File: src/rtl/keypad_pkg.sv
// rtl/keypad_pkg.sv - shared types, sizes and helpers for the 4x4 keypad scanner
package keypad_pkg;

    localparam int NUM_ROWS = 4;
    localparam int NUM_COLS = 4;
    localparam int CODE_W   = 4;

    typedef enum logic [1:0] {
        IDLE,
        DEB_PRESS,
        PRESSED,
        DEB_RELEASE
    } kp_state_e;

    typedef enum logic [1:0] {
        FRAME_NONE,
        FRAME_SINGLE,
        FRAME_MULTI
    } frame_res_e;

    // Number of low rows in one column sample, saturated at 2 (only 0/1/many matter)
    function automatic logic [1:0] low_count_sat(input logic [NUM_ROWS-1:0] low);
        logic [2:0] n;
        n = {2'b00, low[0]} + {2'b00, low[1]} + {2'b00, low[2]} + {2'b00, low[3]};
        return (n >= 3'd2) ? 2'd2 : n[1:0];
    endfunction

    // Index of the lowest low row; only meaningful when exactly one row is low
    function automatic logic [1:0] low_index(input logic [NUM_ROWS-1:0] low);
        if (low[0])      return 2'd0;
        else if (low[1]) return 2'd1;
        else if (low[2]) return 2'd2;
        else             return 2'd3;
    endfunction

endpackage

File: src/rtl/keypad_scan_timer.sv
// rtl/keypad_scan_timer.sv - column dwell divider, scan tick and active-low column rotator
module keypad_scan_timer
    import keypad_pkg::*;
#(
    parameter int SCAN_DIV = 100000
) (
    input  logic                Clk,
    input  logic                Rst_n,
    output logic                tick,
    output logic [1:0]          col_idx,
    output logic [NUM_COLS-1:0] col_sel
);

    localparam int DIV_W = $clog2(SCAN_DIV);
    localparam logic [DIV_W-1:0] DIV_LAST = DIV_W'(SCAN_DIV - 1);

    logic [DIV_W-1:0]    div_q, div_d;
    logic [1:0]          col_idx_q, col_idx_d;
    logic [NUM_COLS-1:0] col_sel_q, col_sel_d;

    // Terminal count gives the tick; the column advances on the same tick it is sampled
    always_comb begin
        tick      = (div_q == DIV_LAST);
        div_d     = tick ? '0 : div_q + 1'b1;
        col_idx_d = tick ? col_idx_q + 2'd1 : col_idx_q;
        col_sel_d = tick ? {col_sel_q[NUM_COLS-2:0], col_sel_q[NUM_COLS-1]} : col_sel_q;
    end

    // Divider and column state registers
    always_ff @(posedge Clk or negedge Rst_n) begin
        if (!Rst_n) begin
            div_q     <= '0;
            col_idx_q <= 2'd0;
            col_sel_q <= 4'b1110;
        end else begin
            div_q     <= div_d;
            col_idx_q <= col_idx_d;
            col_sel_q <= col_sel_d;
        end
    end

    assign col_idx = col_idx_q;
    assign col_sel = col_sel_q;

endmodule

File: src/rtl/keypad_scanner.sv
// rtl/keypad_scanner.sv - 4x4 keypad scan, debounce and valid/ack report path (option: KEYPAD_AUTOREPEAT_EN)
module keypad_scanner
    import keypad_pkg::*;
#(
    parameter int SCAN_DIV       = 100000,
    parameter int DEBOUNCE_SCANS = 4,
    parameter int REPEAT_SCANS   = 125
) (
    input  logic                Clk,
    input  logic                Rst_n,
    output logic [NUM_COLS-1:0] ColSel,
    input  logic [NUM_ROWS-1:0] Row,
    output logic [CODE_W-1:0]   KeyCode,
    output logic                KeyValid,
    input  logic                KeyAck,
    output logic                KeyHeld,
    output logic                Overrun
);

    // Debounce counter only ever holds 0..DEBOUNCE_SCANS-1; reaching the target transitions
    localparam int CNT_W = (DEBOUNCE_SCANS > 1) ? $clog2(DEBOUNCE_SCANS) : 1;
    localparam logic [CNT_W-1:0] DEB_LAST = CNT_W'(DEBOUNCE_SCANS - 1);

    logic                tick;
    logic [1:0]          col_idx;
    logic [NUM_ROWS-1:0] row_meta_q, row_sync_q;
    logic [1:0]          acc_cnt_q, acc_cnt_d;
    logic [CODE_W-1:0]   acc_code_q, acc_code_d;
    logic [1:0]          col_cnt, frame_cnt;
    logic [2:0]          sum_w;
    logic [CODE_W-1:0]   frame_code;
    logic                frame_eval;
    frame_res_e          frame_res;

    kp_state_e           state_q, state_d;
    logic [CNT_W-1:0]    cnt_q, cnt_d;
    logic [CODE_W-1:0]   cand_q, cand_d;
    logic                report;
    logic [CODE_W-1:0]   report_code;
    logic                valid_q, valid_d;
    logic [CODE_W-1:0]   code_q, code_d;
    logic                held_q, held_d;
    logic                ovr_q, ovr_d;

`ifdef KEYPAD_AUTOREPEAT_EN
    localparam int REP_W = (REPEAT_SCANS > 1) ? $clog2(REPEAT_SCANS) : 1;
    localparam logic [REP_W-1:0] REP_LAST = REP_W'(REPEAT_SCANS - 1);
    logic [REP_W-1:0]    rep_cnt_q, rep_cnt_d;
`else
    logic                unused_repeat_scans;
    assign unused_repeat_scans = ^REPEAT_SCANS;
`endif

    keypad_scan_timer #(
        .SCAN_DIV (SCAN_DIV)
    ) u_timer (
        .Clk     (Clk),
        .Rst_n   (Rst_n),
        .tick    (tick),
        .col_idx (col_idx),
        .col_sel (ColSel)
    );

    // Fold each column sample into the running frame result; classify on the column-3 tick
    always_comb begin
        col_cnt    = low_count_sat(~row_sync_q);
        sum_w      = {1'b0, acc_cnt_q} + {1'b0, col_cnt};
        frame_cnt  = (sum_w >= 3'd2) ? 2'd2 : sum_w[1:0];
        frame_code = (acc_cnt_q == 2'd0 && col_cnt == 2'd1) ? {low_index(~row_sync_q), col_idx}
                                                             : acc_code_q;
        frame_eval = tick && (col_idx == 2'd3);
        case (frame_cnt)
            2'd0:    frame_res = FRAME_NONE;
            2'd1:    frame_res = FRAME_SINGLE;
            default: frame_res = FRAME_MULTI;
        endcase
        acc_cnt_d  = acc_cnt_q;
        acc_code_d = acc_code_q;
        if (frame_eval) begin
            acc_cnt_d  = 2'd0;
            acc_code_d = '0;
        end else if (tick) begin
            acc_cnt_d  = frame_cnt;
            acc_code_d = frame_code;
        end
    end

    // Row synchronizer and frame accumulator
    always_ff @(posedge Clk or negedge Rst_n) begin
        if (!Rst_n) begin
            row_meta_q <= '1;
            row_sync_q <= '1;
            acc_cnt_q  <= 2'd0;
            acc_code_q <= '0;
        end else begin
            row_meta_q <= Row;
            row_sync_q <= row_meta_q;
            acc_cnt_q  <= acc_cnt_d;
            acc_code_q <= acc_code_d;
        end
    end

    // Debounce FSM advances once per frame; report path follows the valid/ack rules
    always_comb begin
        state_d     = state_q;
        cnt_d       = cnt_q;
        cand_d      = cand_q;
        report      = 1'b0;
        report_code = cand_q;
`ifdef KEYPAD_AUTOREPEAT_EN
        rep_cnt_d   = rep_cnt_q;
`endif
        if (frame_eval) begin
            case (state_q)
                IDLE: begin
                    if (frame_res == FRAME_SINGLE) begin
                        cand_d = frame_code;
                        if (DEBOUNCE_SCANS == 1) begin
                            state_d     = PRESSED;
                            cnt_d       = '0;
                            report      = 1'b1;
                            report_code = frame_code;
                        end else begin
                            state_d = DEB_PRESS;
                            cnt_d   = CNT_W'(1);
                        end
                    end
                end
                DEB_PRESS: begin
                    if (frame_res == FRAME_SINGLE && frame_code == cand_q) begin
                        if (cnt_q >= DEB_LAST) begin
                            state_d = PRESSED;
                            cnt_d   = '0;
                            report  = 1'b1;
                        end else begin
                            cnt_d = cnt_q + 1'b1;
                        end
                    end else begin
                        state_d = IDLE;
                        cnt_d   = '0;
                    end
                end
                PRESSED: begin
                    if (frame_res == FRAME_NONE) begin
                        if (DEBOUNCE_SCANS == 1) begin
                            state_d = IDLE;
                            cnt_d   = '0;
                        end else begin
                            state_d = DEB_RELEASE;
                            cnt_d   = CNT_W'(1);
                        end
                    end else begin
`ifdef KEYPAD_AUTOREPEAT_EN
                        if (rep_cnt_q >= REP_LAST) begin
                            report    = 1'b1;
                            rep_cnt_d = '0;
                        end else begin
                            rep_cnt_d = rep_cnt_q + 1'b1;
                        end
`endif
                    end
                end
                DEB_RELEASE: begin
                    if (frame_res == FRAME_NONE) begin
                        if (cnt_q >= DEB_LAST) begin
                            state_d = IDLE;
                            cnt_d   = '0;
                        end else begin
                            cnt_d = cnt_q + 1'b1;
                        end
                    end else begin
                        state_d = PRESSED;
                        cnt_d   = '0;
                    end
                end
                default: begin
                    state_d = IDLE;
                    cnt_d   = '0;
                end
            endcase
`ifdef KEYPAD_AUTOREPEAT_EN
            if (state_q != PRESSED || state_d != PRESSED) begin
                rep_cnt_d = '0;
            end
`endif
        end

        valid_d = valid_q;
        code_d  = code_q;
        ovr_d   = ovr_q;
        if (KeyAck) begin
            valid_d = 1'b0;
            ovr_d   = 1'b0;
        end
        if (report) begin
            valid_d = 1'b1;
            code_d  = report_code;
            if (valid_q && !KeyAck) begin
                ovr_d = 1'b1;
            end
        end
        held_d = (state_d == PRESSED) || (state_d == DEB_RELEASE);
    end

    // FSM state, debounce counters and registered outputs
    always_ff @(posedge Clk or negedge Rst_n) begin
        if (!Rst_n) begin
            state_q   <= IDLE;
            cnt_q     <= '0;
            cand_q    <= '0;
            valid_q   <= 1'b0;
            code_q    <= '0;
            held_q    <= 1'b0;
            ovr_q     <= 1'b0;
`ifdef KEYPAD_AUTOREPEAT_EN
            rep_cnt_q <= '0;
`endif
        end else begin
            state_q   <= state_d;
            cnt_q     <= cnt_d;
            cand_q    <= cand_d;
            valid_q   <= valid_d;
            code_q    <= code_d;
            held_q    <= held_d;
            ovr_q     <= ovr_d;
`ifdef KEYPAD_AUTOREPEAT_EN
            rep_cnt_q <= rep_cnt_d;
`endif
        end
    end

    assign KeyCode  = code_q;
    assign KeyValid = valid_q;
    assign KeyHeld  = held_q;
    assign Overrun  = ovr_q;

endmodule

File: config.mk
export PLATFORM = asap7
export DESIGN_NAME = keypad_scanner
export DESIGN_NICKNAME = d
export VERILOG_FILES = /design/src/rtl/keypad_pkg.sv /design/src/rtl/keypad_scan_timer.sv /design/src/rtl/keypad_scanner.sv
export SDC_FILE = /design/constraint.sdc
export NUM_CORES = 1
export LEC_CHECK = 0
export BUFFER_PORTS_ARGS = -buffer_cell BUFx2_ASAP7_75t_R
export CAP_MARGIN = 40
export CORE_UTILIZATION = 30
export CORNER = BC
export DETAILED_ROUTE_END_ITERATION = 12
export PLACE_DENSITY = 0.43
export SETUP_SLACK_MARGIN = 15.0
export SYNTH_ARGS = -nofsm -noshare
export SYNTH_HDL_FRONTEND = slang
export SYNTH_HIERARCHICAL = 1
export SYNTH_MINIMUM_KEEP_SIZE = 0
export SYNTH_SLANG_ARGS = --single-unit
File: constraint.sdc
# times in ps, capacitances in fF
create_clock -name Clk -period 330 [get_ports Clk]
set_clock_uncertainty 5 [all_clocks]
set_input_delay 49.5 -clock Clk [delete_from_list [all_inputs] [get_ports Clk]]
set_output_delay 49.5 -clock Clk [all_outputs]
set_load 1 [all_outputs]
After elaboration in Yosys (flattened, before gate mapping)
Cells that the tools add are included.
{"block": "op_classes", "n_addsub": 7, "order_cmp": 3, "n_mux": 35, "n_bitwise": 1, "reduce_logical": 14, "eq_ne": 13}
{"op": "$mux 2", "n": 18}
{"op": "$add 17x1->17 const B", "n": 1}
{"op": "$eq 17x17->1 const B", "n": 1}
{"op": "$mux 17", "n": 1}
{"op": "$pmux 2 s4", "n": 2}
{"op": "$mux 4", "n": 3}
{"op": "$eq 2x2->1 const B", "n": 5}
{"op": "$mux 1", "n": 10}
{"op": "$eq 2x1->1 const B", "n": 4}
{"op": "$logic_not 2->1", "n": 4}
{"op": "$ge 3x2->1 const B", "n": 2}
{"op": "$reduce_and 3->1", "n": 2}
{"op": "$add 2x1->2 const B", "n": 2}
{"op": "$eq 4x4->1", "n": 1}
{"op": "$logic_and 1x1->1", "n": 4}
{"op": "$ne 2x2->1 const B", "n": 2}
{"op": "$not 4->4", "n": 1}
{"op": "$pmux 2 s2", "n": 1}
{"op": "$reduce_bool 2->1", "n": 2}
{"op": "$add 2x1->3", "n": 1}
{"op": "$add 2x2->3", "n": 1}
{"op": "$add 3x1->3", "n": 1}
{"op": "$add 1x1->2", "n": 1}
{"op": "$ge 2x2->1 const B", "n": 1}
{"op": "other kinds (2)", "n": 2}
{"block": "totals", "in_bits": 7, "out_inout_bits": 11, "ff_bits": 52, "elab_cells": 87}

Logic depth before layout (Yosys ltp)
Gate-level depths: netlist of run 1.
{"block": "depth", "depth_word": 18, "mapped_depth": 10, "ltp_nobuf": 8}

Modules after synthesis
The synthesis of run 1 kept the hierarchy.
{"module": "keypad_scanner", "cells_per_inst": 169, "seq_area_each_um2": 10.614, "n_inst": 1, "area_per_inst_um2": 24.290}
{"module": "keypad_scan_timer", "cells_per_inst": 97, "seq_area_each_um2": 8.719, "n_inst": 1, "area_per_inst_um2": 16.461}

Worst setup path after synthesis of run 1
OpenSTA, ideal clock, no wires.
{"block": "synth_timing", "kind": "register to register", "start": "register u_timer.div_q[0]", "end": "register cnt_q[1]", "required_ps": 310.3, "n_path_buf": 2, "period_less_slack_ps": 287.7, "path_slack_ps": 42.3, "arrival_time_ps": 267.9, "stages_incl_launch_ff": 11, "setup_ps": 14.7, "cell_sequence": "DFFASRHQNx1 OR5x1 BUFx6f OR5x2 NOR2x1 BUFx2 NAND2x1 OR3x1 OA21x2 OAI22x1 OA31x2"}
{"block": "synth_via", "elab_chain_len": 3}
{"element": "from (decl)", "line": "keypad_scan_timer.sv:17", "rtl": "logic [DIV_W-1:0] div_q, div_d;"}
{"element": "from (signal assigned)", "line": "keypad_scan_timer.sv:36", "rtl": "div_q <= div_d;"}
{"element": "$eq 17x17->1", "line": "keypad_scan_timer.sv:23", "rtl": "tick = (div_q == DIV_LAST);"}
{"element": "net tick", "line": "keypad_scanner.sv:24", "rtl": "logic tick;"}
{"element": "$logic_and 1x1->1", "line": "keypad_scanner.sv:71", "rtl": "frame_eval = tick && (col_idx == 2'd3);"}
{"element": "$reduce_and 3->1 (no source line)"}
{"element": "to (signal assigned)", "line": "keypad_scanner.sv:220", "rtl": "cnt_q <= cnt_d;"}
{"element": "to (decl)", "line": "keypad_scanner.sv:36", "rtl": "logic [CNT_W-1:0] cnt_q, cnt_d;"}
The timed path passes the listed nets, and every way through them passes these cells.
A chain may end at the register's enable or synchronous reset.

Worst setup path in the final report of run 1
Same ends and word-level chain as after synthesis.

==> out/results.ini, run 1 <==
[synth]
synthFlopType=DFFASRHQNx1
synthDistinctLibCells=40
synth_seq_cells=51
ys_seq_area_frac=0.474
synthArstFlopShare=1.00
yosysWarnings=33
syn_area_um2=40.8
avgSynthCellArea_um2=0.153
postSynthCellCount=266

[timing]
fmax_mhz=3530
setup_violations=0
finalSetupTns_ps=0
holdWs_ps=4.26
maxSlewHeadroom=0.614
tightestPinTransition_ps=123
hold_viol=0
fin_crit_sh=0.859
rsz0062_at_grt=no
period_needed_ps=284
drv_slew=0

[critical_path]
r2r_cells=9
slowest_stage=DFFASRHQNx1
crit_chain=OR5x1 -> OR5x2 -> NOR2x1 -> BUFx3 -> NAND2x1 -> OR3x1 -> OA21x2 -> OAI22x1 -> OA31x2
reg2reg_slack_ps=46
critPathKind=register to register
crit_path_max_fanout=10
cp.arrival_ps=312
crit_family=simple AND/OR/NAND/NOR gates
rr_startpoint=u_timer/div_q[0]$_DFF_PN0_
cp.required_ps=358
endpoint_kind=register
critPathMaxStageDelay_ps=58
crit_buf_inv=1
cp-start-kind=register
worstReg2RegEnd=cnt_q[1]$_DFFE_PN0P_

[global_routing]
busiest_layer=M2
use_m2=0.115
grt_pass1_vias=2362
grt_overflow_total=0
grt_use_m4=0.0223
grtUsagem3=0.0969
grt_usage=0.0503
grt_pass1_wl_um=1160
grt_max_degree=30

[power]
powerDensity_mw_per_mm2=6650
leakagePower_uw=0.0235
peakVddDrop_mv=1.93

[floorplan]
die-area_um2=186
chipHeight_um=13.7
row_count=42
core_region_area_um2=132
die_x_um=13.7
start_util=0.310
ios=18

[drt]
drt_iter0_markers=59
wl_um=703
vias=2540
firstDrtPassIters=3
viasPerCell=6.02
wire_per_inst_um=1.67
drc=0
ant_nets=0

[cts]
cts_setup_buffers=0
numCtsBuffers=5
cts_tree=done
clock_path_buffers=2
clock_sinks=51
clk_latency_ps=45
clk_pin_slew_worst_paths_ps=21
htree_levels=2
root_buffer=BUFx4

[hold_path]
hold_depth=2
hp-start=KeyAck
holdCritPathClass=input port to register
holdPathEnd=Overrun$_DFF_PN0_

[finish]
diodes=0
final_nets=344
drive_above_1_share=0.296
area_growth_pct=15.2

[job]
cap_violations=0

[outcome]
run_status=complete, no violations

[placement]
portBuffers=17
detailed_place_hpwl_um=513
gp_congestion=0.509

per-layer routing:
| metal | routed length (µm) | part of all wire |
|---|---|---|
| M7 | 0 | 0 |
| M6 | 0 | 0 |
| M5 | 11 | 0.016 |
| M4 | 41 | 0.058 |
| M3 | 334 | 0.48 |
| M2 | 316 | 0.45 |
worst max-delay path by stage:
| stage | from | to | slack [ps] | depth (start not counted) |
|---|---|---|---|---|
| 2_1_floorplan | u_timer/div_q[0]$_DFF_PN0_ | cnt_q[1]$_DFFE_PN0P_ | 42 | 10 |
| 3_3_place_gp | u_timer/div_q[0]$_DFF_PN0_ | cnt_q[1]$_DFFE_PN0P_ | 51 | 9 |
| 3_5_place_dp | u_timer/div_q[0]$_DFF_PN0_ | cnt_q[1]$_DFFE_PN0P_ | 49 | 9 |
| 4_1_cts | u_timer/div_q[0]$_DFF_PN0_ | cnt_q[1]$_DFFE_PN0P_ | 46 | 9 |
| 5_1_grt | u_timer/div_q[0]$_DFF_PN0_ | cnt_q[1]$_DFFE_PN0P_ | 36 | 9 |
| 6_report | u_timer/div_q[0]$_DFF_PN0_ | cnt_q[1]$_DFFE_PN0P_ | 46 | 9 |
placed cells by master (no fill, tap or decap), types with 2 or more instances in the layout:
master	count
NOR3x1	2
OR4x2	2
OR3x1	14
OR4x1	8
AND2x2	12
OA211x2	4
BUFx2	23
AND3x1	6
TIEHIx1	51
AO22x1	2
INVx1	38
NAND2x1	12
XNOR2x2	6
OR5x1	3
AOI21x1	6
DFFASRHQNx1	51
XOR2x2	7
OAI21x1	11
OA21x2	18
AO31x2	2
OR3x4	3
NOR2x1	13
AO21x1	9
OR2x2	6
XNOR2x1	2
OAI22x1	4
BUFx3	4
BUFx4	5
synthesized netlist by cell type, types with 7 or more instances:
master,n,area (µm²)
AND2x2,12,1.05
OR3x1,14,1.22
DFFASRHQNx1,51,19.3
NOR2x1,13,1.14
NAND2x1,12,1.05
AO21x1,9,0.787
XOR2x2,7,1.12
OA21x2,18,1.84
OAI21x1,11,1.28
INVx1,38,1.66
OR4x1,8,0.816
worst register-to-register path, stage delays in order, from the launching register on:
cell,delay (ps)
DFFASRHQNx1,58
OR5x1,39
OR5x2,47
NOR2x1,14
BUFx3,25
NAND2x1,15
OR3x1,23
OA21x2,13
OAI22x1,9
OA31x2,23
flip-flops by register name (all words and copies together) (netlist names), 2 cells and up:
| name | cells |
|---|---|
| u_timer/div_q | 17 |
| KeyCode | 4 |
| acc_code_q | 4 |
| cand_q | 4 |
| row_meta_q | 4 |
| row_sync_q | 4 |
| u_timer/col_sel | 4 |
| acc_cnt_q | 2 |
| cnt_q | 2 |
| u_timer/col_idx | 2 |
repair_timing:
item,4_1_cts,5_1_grt
hold endpoints to repair,4,0
resized for setup,0,0
hold buffers,4,0
setup endpoints to repair,0,0
where the power goes:
| group | total, µW | switching [µW] | internal (µW) |
|---|---|---|---|
| Combinational | 29.1 | 18.8 | 10.3 |
| Sequential | 143 | 3.18 | 140 |
| Clock | 140 | 75.3 | 64.7 |
| Total | 312 | 97.3 | 215 |
cell type report:
type	instances	area, µm²
tie	51	2.23
timing repair buffer	25	1.88
fill	647	84.7
sequential	51	19.3
inverter	38	1.66
clock buffer	8	0.889
multi-input combinational	165	18.5
tap	84	2.45
kinds of logic after synthesis:
group,Yosys count,synth area share
flops,51,0.474
xor+xnor,16,0.0640
buf+inv,48,0.0694
simple gates,88,0.214
compound gates,60,0.173
other cells,2,0.00215
fa+ha+maj,1,0.00322
through the flow:
step	instance area (µm²)	setup WS (ps)	utilization	instances	total power [µW]
finish	46.9	46.4	0.357	422	312
CTS	46.9	45.7	0.357	422	317
floorplan	42.9	42.3	-	315	170
global route	46.9	36.1	0.357	422	326
detailed placement	45.8	49.2	0.348	410	176
global placement	45.8	51.0	0.348	410	176
(Power assumes the default switching activity.)
==> inputs of run 2 (changes only) <==
Settings changed: BUFFER_PORTS_ARGS -buffer_cell BUFx2_ASAP7_75t_R to -buffer_cell BUFx4_ASAP7_75t_R, SKIP_CTS_REPAIR_TIMING set to 1.
Clock period 330 ps to 320 ps, I/O delays scaled along.
==> run 2 against run 1 <==
Compared with the run above:
- clock-buffer cell count is 1 lower
- worst setup slack worse by 12 ps
- design area is 0.90% higher
- sequential power is 3% higher
- final cell count is 0.24% lower
- utilization is 0.32 points higher
- die area stayed put
- hold slack better by 0.69 ps
- register-to-register slack worse by 12 ps
==> out/results.ini, run 2 (synthesis gave the netlist of run 1 again) <==
[critical_path]
crit_chain=XOR2x1 -> OA211x2 -> OA21x2 -> OR3x4 -> AND5x2 -> NAND2x2 -> OA21x2
crit_buf_inv=0  ; -1
cp.arrival_ps=313  ; +2 ps
worstReg2RegEnd=KeyCode[3]$_DFFE_PN0P_
crit_path_frequent_cell=OA21x2
cp.required_ps=348  ; -10 ps
critPathMaxStageDelay_ps=72  ; +14 ps
reg2reg_slack_ps=35  ; -12 ps
critPathKind=register to register
r2r_cells=7  ; -2
crit_path_max_fanout=11  ; +1
slowest_stage=DFFASRHQNx1
cp-start-kind=register
rr_startpoint=row_sync_q[1]$_DFF_PN1_
crit_family=simple AND/OR/NAND/NOR gates
endpoint_kind=register

[finish]
final_nets=343  ; -0.29%
drive_above_1_share=0.294  ; -0.00209
mostFrequentLayoutCells=51 x DFFASRHQNx1, 51 x TIEHIx1, 38 x INVx1
fillers=657  ; +1.5%
top_register=u_timer/div_q
area_growth_pct=16.2
largest_reg_flops=17  ; unchanged
diodes=0  ; unchanged

[global_routing]
grt_usage=0.0505  ; +0.000193
grt_pass1_wl_um=1160  ; +0.43%
grt_pass1_vias=2377  ; +0.64%
grt_overflow_total=0  ; unchanged
grt_max_degree=52  ; +73%

[power]
powerDensity_mw_per_mm2=6820  ; +2.6%
finalPower_uw=323  ; +3.5%
peakVddDrop_mv=1.92  ; -0.48%
leakagePower_uw=0.0241  ; +2.6%

[floorplan]
die-area_um2=186  ; unchanged
core_region_area_um2=132  ; unchanged
row_count=42  ; unchanged
start_util=0.310  ; unchanged
ios=18  ; unchanged
chipHeight_um=13.7  ; unchanged
die_x_um=13.7  ; unchanged

[timing]
setup_violations=0  ; unchanged
fmax_mhz=3510  ; -0.53%
hold_viol=0  ; unchanged
finalSetupTns_ps=0  ; unchanged
fin_crit_sh=0.891  ; +0.0315
period_needed_ps=285  ; +1.50 ps
maxSlewHeadroom=0.662  ; +0.0473
drv_slew=0  ; unchanged
tightestPinTransition_ps=108  ; -15.1 ps
holdWs_ps=4.95  ; +0.686 ps
rsz0062_at_grt=no

[cts]
root_buffer=BUFx4
clock_path_buffers=2  ; unchanged
numCtsBuffers=5  ; unchanged
cts_tree=done
clock_sinks=51  ; unchanged
clk_latency_ps=45  ; about the same
htree_levels=2  ; unchanged
clk_pin_slew_worst_paths_ps=22  ; about the same

[drt]
drt_iter0_markers=37  ; -37%
drc=0  ; unchanged
viasPerCell=6.04  ; +0.36%
ant_nets=0  ; unchanged
firstDrtPassIters=4  ; +1
vias=2543  ; +0.12%
wl_um=708  ; +0.71%
wire_per_inst_um=1.68  ; +0.95%

[placement]
portBuffers=17  ; unchanged
gp_congestion=0.511  ; +0.39%
detailed_place_hpwl_um=505  ; -1.4%

[outcome]
run_status=complete, no violations

[hold_path]
holdCritPathClass=input port to register
hp-start=KeyAck
hold_depth=2  ; unchanged
holdPathEnd=Overrun$_DFF_PN0_

[job]
cap_violations=0  ; unchanged

run 2: cell types whose count changed in the layout (fill, tap and decap cells not counted), sizes merged:
cell  before  now
INV       38   39
BUF       33   31
run 2: metrics by stage:
stage               std cells  utilization  instance area, µm²  setup slack, ps
detailed placement        409        0.351                46.2             36.3
floorplan                 315            -                42.9             32.3
global placement          409        0.351                46.2             37.8
CTS                       417        0.358                47.1             33.9
finish                    421        0.360                47.4             34.9
global route              421        0.360                47.4             27.0
run 2: worst max path at each step:
stage / from / end / cells past startpoint
6_report: row_sync_q[1]$_DFF_PN1_ / KeyCode[3]$_DFFE_PN0P_ / 7
5_1_grt: row_sync_q[1]$_DFF_PN1_ / KeyCode[0]$_DFFE_PN0P_ / 7
4_1_cts: row_sync_q[1]$_DFF_PN1_ / KeyCode[0]$_DFFE_PN0P_ / 7
3_5_place_dp: row_sync_q[1]$_DFF_PN1_ / KeyCode[0]$_DFFE_PN0P_ / 7
3_3_place_gp: row_sync_q[1]$_DFF_PN1_ / KeyCode[0]$_DFFE_PN0P_ / 7
2_1_floorplan: u_timer/div_q[0]$_DFF_PN0_ / cnt_q[1]$_DFFE_PN0P_ / 10
run 2: cell type report:
cell class              count  area, µm²  area share
clock buffers               7      0.816      0.0172
clock inverters             1     0.0875     0.00185
inverters                  38       1.66      0.0351
multi-input cells         165       18.5       0.391
flip-flops and latches     51       19.3       0.408
well taps                  84       2.45      0.0517
tie cells                  51       2.23      0.0471
repair buffers             24       2.29      0.0483
run 2: power by group:
part	internal, µW	switching [µW]	leakage [µW]
clock	64.8	80.7	0.000718
sequential	144	3.67	0.00533
combinational	11.0	18.6	0.0181
run 2: metal layers:
layer,track usage,up-vias,share of wire,wire [µm]
M3,0.0982,59,0.48,342
M4,0.0195,10,0.051,36
M1,-,978,-,-
M6,0,0,0,0
M5,0.0135,0,0.017,12
M2,0.116,1496,0.44,315
M7,0,-,0,0
==> inputs of run 3 (changes only) <==
Settings changed: CORE_UTILIZATION 30 to 49, PLACE_DENSITY 0.43 to 0.64.
==> run 3 against run 2 <==
Compared with the run above:
- sequential power barely moved
- combinational power barely moved
- sequential cell count did not move
- final cell count fell by 4.5%
- first-iteration DRC count rose by 95%
- design area fell by 1.7%
- utilization rose by 22 points
- highest routed layer unchanged
- global-route usage rose by 1.2 points
- sequential share of layout area rose by 0.69 points
==> out/results.ini, run 3 (synthesis gave the netlist of run 1 again) <==
[floorplan]
start_util=0.504  ; +0.195
ios=18  ; unchanged
row_count=33  ; -21%
die_x_um=11.1  ; -19%
chipHeight_um=11.1  ; -19%
die-area_um2=124  ; -34%
core_region_area_um2=80.8  ; -39%

[finish]
drive_above_1_share=0.292  ; -0.00210
diodes=0  ; unchanged
top_register=u_timer/div_q
area_growth_pct=14.3
final_nets=342  ; -0.29%
post-route-cell-area_um2=46.6  ; -1.7%
final_core_util=0.576  ; +0.216
largest_reg_flops=17  ; unchanged
mostFrequentLayoutCells=51 x DFFASRHQNx1, 51 x TIEHIx1, 38 x INVx1
fin_cells=402  ; -4.5%

[drt]
viasPerCell=6.16  ; +1.9%
vias=2475  ; -2.7%
firstDrtPassIters=2  ; -2
wl_um=591  ; -17%
drc=0  ; unchanged
ant_nets=0  ; unchanged
wire_per_inst_um=1.47  ; -13%
drt_iter0_markers=72  ; +95%

[critical_path]
critPathMaxStageDelay_ps=75  ; +2 ps
crit_path_max_fanout=11  ; unchanged
critPathKind=register to register
endpoint_kind=register
crit_path_frequent_cell=OA21x2
cp-start-kind=register
cp.arrival_ps=311  ; -2 ps
cp.required_ps=345  ; -3 ps
slowest_stage=DFFASRHQNx1
crit_chain=XOR2x1 -> OA211x2 -> OA21x2 -> OR3x4 -> AND5x2 -> NAND2x2 -> OA21x2

[power]
share_comb_of_total_power=0.099  ; +0.007
peakVddDrop_mv=2.60  ; +35%
powerDensity_mw_per_mm2=6400  ; -6.2%
pwr-share-clk=0.405  ; -0.045
pwr-share-seq=0.496  ; +0.038
leakagePower_uw=0.0238  ; -1.3%
sw_frac_of_total=0.342  ; +0.0228
p_sw_uw=102  ; -1.2%
internal-power_uw=196  ; -11%

[timing]
rsz0062_at_grt=no
hold_viol=0  ; unchanged
fmax_mhz=3500  ; -0.34%
tightestPinTransition_ps=108  ; +0.226 ps
maxSlewHeadroom=0.661  ; -0.000707
fin_ws_ps=33.9  ; -0.965 ps
drv_slew=0  ; unchanged
fin_crit_sh=0.894  ; +0.00301
setup_violations=0  ; unchanged
period_needed_ps=286  ; +0.965 ps
finalSetupTns_ps=0  ; unchanged

[placement]
dp_slack_ps=39.3  ; +3.01 ps
gp_congestion=0.541  ; +6.0%
detailed_place_hpwl_um=442  ; -12%
place_inst=390  ; -4.6%
post_dp_cell_area_um2=45.6  ; -1.3%
portBuffers=17  ; unchanged

[cts]
htree_levels=2  ; unchanged
root_buffer=BUFx2
clock_path_buffers=2  ; unchanged
clk_latency_ps=42  ; -3 ps
numCtsBuffers=5  ; unchanged
cts_tree=done
clk_pin_slew_worst_paths_ps=34  ; +12 ps
clock_sinks=51  ; unchanged

[job]
cap_violations=0  ; unchanged

[global_routing]
grt_usage=0.0627  ; +0.0121
grt_max_degree=52  ; unchanged
grt_pass1_wl_um=1030  ; -12%
grt_overflow_total=0  ; unchanged
grt_pass1_vias=2276  ; -4.2%

[hold_path]
holdCritPathClass=input port to register

[outcome]
run_status=complete, no violations

-- run 3: cell count changes in the layout (fill, tap and decap cells not counted), sizes merged --
cell	before	now
INV	39	40
BUF	31	29
-- run 3: worst paths after layout --
kind                       slack (ps)                     from                              to  depth (start not counted)
max                                34  row_sync_q[1]$_DFF_PN1_          KeyCode[0]$_DFFE_PN0P_                          7
min                                 6                   KeyAck               Overrun$_DFF_PN0_                          2
max reg2reg                        34  row_sync_q[1]$_DFF_PN1_          KeyCode[0]$_DFFE_PN0P_                          7
min reg2reg                        27  row_meta_q[0]$_DFF_PN1_         row_sync_q[0]$_DFF_PN1_                          1
max in group asynchronous         253                    Rst_n  u_timer/col_sel[1]$_DFFE_PN1P_                          1
min in group asynchronous          11                    Rst_n        acc_cnt_q[1]$_DFFE_PN0P_                          1
-- run 3: critical path: cells and delay by family (launching register included) --
family / cells / cell delay [ps]
simple gates: 3 / 82
compound gates: 3 / 81
xor+xnor: 1 / 27
flops: 1 / 75
-- run 3: stage by stage --
stage / hold slack (ps) / total power [µW]
after floorplan: 17.2 / 176
after global placement: 25.9 / 181
after detailed placement: 26.3 / 181
after CTS: -1.15 / 300
after global routing: 3.39 / 308
final: 6.34 / 298
-- run 3: power by group through the flow --
stage	combinational (µW)	clock [µW]	sequential (µW)
2_1_floorplan	25.9	0	150
3_3_place_gp	28.3	0	153
3_5_place_dp	28.4	0	153
4_1_cts	28.4	124	148
5_1_grt	31.3	129	148
6_report	29.4	121	148
-- run 3: final cells by class --
class                           count  area [µm²]
Fill cell                         434        34.2
Tap cell                           66        1.92
Clock inverter                      2       0.190
Tie cell                           51        2.23
Timing Repair Buffer               23        2.20
Multi-Input combinational cell    165        18.5
Inverter                           38        1.66
Clock buffer                        6       0.539
Sequential cell                    51        19.3
-- run 3: per-layer routing --
layer | track usage | vias to the layer above | wire length [µm]
M4 | 0.0167 | 11 | 32
M7 | 0 | - | 0
M1 | - | 975 | -
M3 | 0.122 | 82 | 288
M6 | 0 | 0 | 0
M5 | 0.0142 | 0 | 11
M2 | 0.154 | 1407 | 259
